$ cat src/rtl/band_energy_pkg.sv
// Shared constants and FSM encoding for the band energy scheduler.
// One shared squarer/accumulator is time-multiplexed over all bands.
package band_energy_pkg;

    localparam int NUM_BINS          = 10;
    localparam int IN_W              = 12;
    localparam int ACC_W             = 34;
    localparam int OUT_W             = 12;
    localparam int SHIFT             = 22;
    localparam int DEFAULT_PRESCALER = 1900;

    localparam int PS_W      = 16;
    localparam int IDX_W     = $clog2(NUM_BINS);
    localparam int IN_BUS_W  = NUM_BINS * IN_W;
    localparam int OUT_BUS_W = NUM_BINS * OUT_W;

    typedef enum logic [1:0] {
        S_IDLE,
        S_MAC,
        S_CHECK,
        S_DUMP
    } state_t;

endpackage

$ cat src/rtl/band_sq_acc.sv
// Shared squarer and saturating accumulator adder.
// The square of a signed sample is always non-negative, so it adds unsigned.
module band_sq_acc
    import band_energy_pkg::*;
(
    input  logic signed [IN_W-1:0]  x,
    input  logic        [ACC_W-1:0] acc_in,
    output logic        [ACC_W-1:0] acc_out
);

    logic signed [2*IN_W-1:0] sq_s;
    logic        [ACC_W:0]    sum;

    // square, widen, add, clamp at all-ones instead of wrapping
    always_comb begin
        sq_s    = x * x;
        sum     = {1'b0, acc_in} + (ACC_W+1)'($unsigned(sq_s));
        acc_out = sum[ACC_W] ? '1 : sum[ACC_W-1:0];
    end

endmodule

$ cat src/rtl/band_energy_scheduler.sv
// Per-band energy over a programmable window of samples.
// Publishes saturated energies and a one-cycle flag at each window end.
module band_energy_scheduler
    import band_energy_pkg::*;
#(
    parameter int SHIFT_AMT = SHIFT
) (
    input  logic                 vga_clk,
    input  logic                 rst_n,
    input  logic                 sample_valid,
    input  logic [IN_BUS_W-1:0]  band_samples,
    input  logic [PS_W-1:0]      prescaler_in,
    input  logic                 prescaler_load,
    output logic [PS_W-1:0]      prescaler,
    output logic [OUT_BUS_W-1:0] bin_energy,
    output logic                 set_values_flag,
    output logic                 busy,
    output logic                 sample_overrun
);

    state_t              state;
    state_t              state_nx;
    logic [IN_BUS_W-1:0] snap;
    logic [ACC_W-1:0]    acc [NUM_BINS];
    logic [ACC_W-1:0]    acc_upd;
    logic [IDX_W-1:0]    idx;
    logic [PS_W-1:0]     count;
    logic [PS_W-1:0]     shadow;
    logic [PS_W-1:0]     ps_eff;
    logic [PS_W:0]       cnt_inc;
    logic                win_end;

    function automatic logic [OUT_W-1:0] sat_out(input logic [ACC_W-1:0] a);
        logic [ACC_W-1:0] s;
        s = a >> SHIFT_AMT;
        return (|s[ACC_W-1:OUT_W]) ? '1 : s[OUT_W-1:0];
    endfunction

    // a zero window length behaves as one sample
    assign ps_eff  = (prescaler == '0) ? PS_W'(1) : prescaler;
    assign cnt_inc = {1'b0, count} + 1'b1;
    assign win_end = cnt_inc >= {1'b0, ps_eff};

    band_sq_acc u_sq_acc (
        .x      (snap[IN_W-1:0]),
        .acc_in (acc[idx]),
        .acc_out(acc_upd)
    );

    // state register
    always_ff @(posedge vga_clk or negedge rst_n) begin
        if (!rst_n) state <= S_IDLE;
        else        state <= state_nx;
    end

    // next state and status outputs
    always_comb begin
        state_nx       = state;
        busy           = (state != S_IDLE);
        sample_overrun = sample_valid && (state != S_IDLE);
        unique case (state)
            S_IDLE:  if (sample_valid) state_nx = S_MAC;
            S_MAC:   if (idx == IDX_W'(NUM_BINS-1)) state_nx = S_CHECK;
            S_CHECK: state_nx = win_end ? S_DUMP : S_IDLE;
            S_DUMP:  state_nx = S_IDLE;
            default: state_nx = S_IDLE;
        endcase
    end

    // datapath: snapshot, per-bin accumulate, window count, publish
    always_ff @(posedge vga_clk or negedge rst_n) begin
        if (!rst_n) begin
            snap            <= '0;
            idx             <= '0;
            count           <= '0;
            shadow          <= PS_W'(DEFAULT_PRESCALER);
            prescaler       <= PS_W'(DEFAULT_PRESCALER);
            bin_energy      <= '0;
            set_values_flag <= 1'b0;
            for (int i = 0; i < NUM_BINS; i++) acc[i] <= '0;
        end else begin
            set_values_flag <= 1'b0;
            if (prescaler_load) shadow <= prescaler_in;
            unique case (state)
                S_IDLE: begin
                    if (sample_valid) begin
                        snap <= band_samples;
                        idx  <= '0;
                    end
                end
                S_MAC: begin
                    acc[idx] <= acc_upd;
                    snap     <= snap >> IN_W;
                    idx      <= idx + 1'b1;
                end
                S_CHECK: begin
                    if (!win_end) count <= cnt_inc[PS_W-1:0];
                end
                S_DUMP: begin
                    for (int i = 0; i < NUM_BINS; i++) begin
                        bin_energy[i*OUT_W +: OUT_W] <= sat_out(acc[i]);
                        acc[i] <= '0;
                    end
                    count           <= '0;
                    set_values_flag <= 1'b1;
                    prescaler       <= shadow;
                end
                default: ;
            endcase
        end
    end

endmodule

$ cat config.mk
export PLATFORM = ihp-sg13g2
export DESIGN_NAME = band_energy_scheduler
export DESIGN_NICKNAME = d
export VERILOG_FILES = /design/src/rtl/band_energy_pkg.sv /design/src/rtl/band_sq_acc.sv /design/src/rtl/band_energy_scheduler.sv
export SDC_FILE = /design/constraint.sdc
export NUM_CORES = 2
export LEC_CHECK = 0
export ABC_AREA = 1
export BUFFER_PORTS_ARGS = -buffer_cell sg13g2_buf_4
export CAP_MARGIN = 20
export CORE_MARGIN = 20
export CORE_UTILIZATION = 55
export DETAILED_ROUTE_END_ITERATION = 7
export PLACE_DENSITY = 0.79
export SKIP_CTS_REPAIR_TIMING = 1
export SLEW_MARGIN = 5
export SYNTH_ARGS = -nofsm -noshare
export SYNTH_HDL_FRONTEND = slang
export SYNTH_SLANG_ARGS = --single-unit
$ cat constraint.sdc
create_clock -name vga_clk -period 3.79 [get_ports vga_clk]
set_input_delay 0 -clock vga_clk [delete_from_list [all_inputs] [get_ports vga_clk]]
set_output_delay 0 -clock vga_clk [all_outputs]
set_load 0.02 [all_outputs]
==> impl_results.md <==
* Num rows at 91
* Worst setup slack after layout at -0.441 ns
* Die Wd at 388 um
* I/O pin count at around 280
* DRT iter0 DRCs at between 2000 and 3000
* Top-count cell post-synth: nand2_1
* DP Area at about 75000 um2
* Cells after synthesis at between 4000 and 5000
* Failing checks: fanout limit, setup timing
* Syn Nets at between 4000 and 5000
* Seq/Total Area, Yosys at about 47%
* Crit path time final at about 4.2 ns
* Synth cell count leaders: 882 x nand2_1, 690 x o21ai_1, 646 x inv_1
* Setup crit start kind: flop
* Fmax at between 200 and 250 MHz
* Vias per cell at just over 6
* Total grt overflow at 0
* Area grow syn2layout at 26.3%
* I/O Buffers at about 280
* Vias in the first global route at 33600
* Max-fanout violation count at 1
* CP Data Required Time at roughly 4 ns
* Max Root-Sink Buffers at 3
* Max-Cap Viols at 0
* Skew final at around 0.031 ns
* Global placement routability congestion at around 0.55
* # diodes at 0
* Unrepaired setup endpoints after global routing: true
* Final instance area at ~84000 um2
* Starting density of the core at approximately 56%
* CORE AREA at approximately 120000 um2
* Dominant synthesized flop cell: dfrbpq_1
* Tot GR Track Use at between 10% and 20%
* Cts bufs inserted at 97
* Total routed wirelength at roughly 170000 um
* Yosys top cell by area: dfrbpq_1
* Die Area at roughly 150000 um2
* Largest net degree at the start of global routing at 17
* Crit path kind: flop to flop
* Tcrit/Tclk final at 112%
* Final Setup Violations at between 300 and 400
* Top cell by count, worst path: nand2_2
* DR DRC count at 0
* Clk Latency, worst-skew pair at between 0.3 and 0.4 ns
* CP max stage delay at around 0.22 ns
* Via Count at about 36000
* Setup WS pre-CTS at -0.333 ns
* CTS tree: done
* Type of the worst min-delay path: input pin to flop
* Final Hold Fails at 0
* Slowest-stage cell, CP: dfrbpq_2
* Clk pin slew, worst setup/hold paths at ~0.030 ns
* Worst-Margin Slew at just under 0.9 ns
* Count of cell types in the netlist at 34
* Crit. End Element: flop
* Synth top area share at ~47%
* Root buffer cell: buf_16
* Share of layout cells above drive strength 1 at 17.3%
* Drt first pass iters at 5
* Layout Nets at 6087
* Critical path fanouts, max at 7
* Synth warn at 1
* Critical Path AT at around 4.5 ns
* Max-slew violations at 0
* Status: finished, violations left
* Post-DRT Antenna Nets at 0
* Syn avg cell area at approximately 14 um2
* Mapped cell area at ~67000 um2
* Taps Inserted at 0
* WL per Instance at about 28 um
* Num Clock Sinks at between 600 and 700
* Yosys reg bits at 635
* H-tree depth at 4
* Die height at 388 um
* Initial antenna violation count at 0
* Area contributors post-synth: dfrbpq_1 47%, nand2_1 9.6%, o21ai_1 9.4%
* HPWL after DPL at around 120000 um
* First-pass GRT wire length at approximately 240000 um
* Slew margin rel. at approximately 65%
sequential cells by signal, indices dropped and copies added, names as in the netlist:
| register | cells |
|---|---|
| idx | 4 |
| state | 2 |
| set_values_flag | 1 |
| count | 16 |
| shadow | 16 |
| snap | 120 |
| prescaler | 16 |
| bin_energy | 120 |
| acc | 340 |
per-stage QoR:
stage | TNS [ns] | instances | util, % | hold WS (ns)
finish | -104.04 | 5946 | 70.4 | 0.0499
global route | -212.78 | 5946 | 70.4 | 0.0224
detailed placement | -76.68 | 5605 | 63.1 | 0.149
floorplan | 0 | 4642 | - | 0.0721
global placement | -24.08 | 5605 | 63.1 | 0.146
CTS | -91.04 | 5703 | 66.9 | -0.238
area by class of cell:
type	count	area, um2
clock buffers	98	4450
fillers	5226	35400
inverters	668	3720
multi-input cells	3037	28700
flip-flops and latches	635	31100
repair buffers	1508	16100
kinds of logic after synthesis:
| kind of cell | share of synthesized area (%) |
|---|---|
| multiplexers | 1.20 |
| XOR/XNOR | 4.51 |
| flip-flops | 46.7 |
| buffers and inverters | 10.8 |
| AND/OR/NAND/NOR | 22.5 |
| AO/OA/AOI/OAI | 14.4 |
cells in the final DEF (no fill, tap or decap), types with 116 or more instances in the layout:
master and instances:
dfrbpq_1 624, o21ai_1 690, nand3_1 212, a21oi_1 116, buf_4 293, dlygate4sd3_1 152
nand2_1 815, nor2_1 179, nand2_2 394, inv_1 644, a22oi_1 139, xnor2_1 150
buf_1 907
worst max-delay path: cells and delay by family, from the launching register on:
kind                   cells  cell delay [ns]
buffers and inverters     15             1.34
AOI/OAI and AO/OA          3             0.28
DFF                        1             0.22
and+or+nand+nor           31             2.25
metal layers:
metal   routed length [um]  vias to the layer above  track usage, %
Metal1                   -                    17900               -
Metal2               83500                    16600            31.7
Metal3               69000                     1887            20.8
Metal4               13300                       68           0.544
Metal5                1030                        -           0.170
final timing paths:
path / from / endpoint / slack, ns / cells after the start
min in group asynchronous: rst_n / bin_energy[84]$_DFFE_PN0P_ / 0.25 / 2
max in group asynchronous: rst_n / bin_energy[27]$_DFFE_PN0P_ / 2.11 / 7
max reg2reg: snap[7]$_DFFE_PN0P_ / acc[239]$_DFFE_PN0P_ / -0.44 / 49
min reg2reg: bin_energy[78]$_DFFE_PN0P_ / bin_energy[78]$_DFFE_PN0P_ / 0.29 / 2
min: prescaler_load / shadow[15]$_DFFE_PN0P_ / 0.05 / 4
max: snap[7]$_DFFE_PN0P_ / acc[239]$_DFFE_PN0P_ / -0.44 / 49
Power is not shown: default switching activity piles up to over one toggle a cycle in this logic, so the estimate is an artifact.
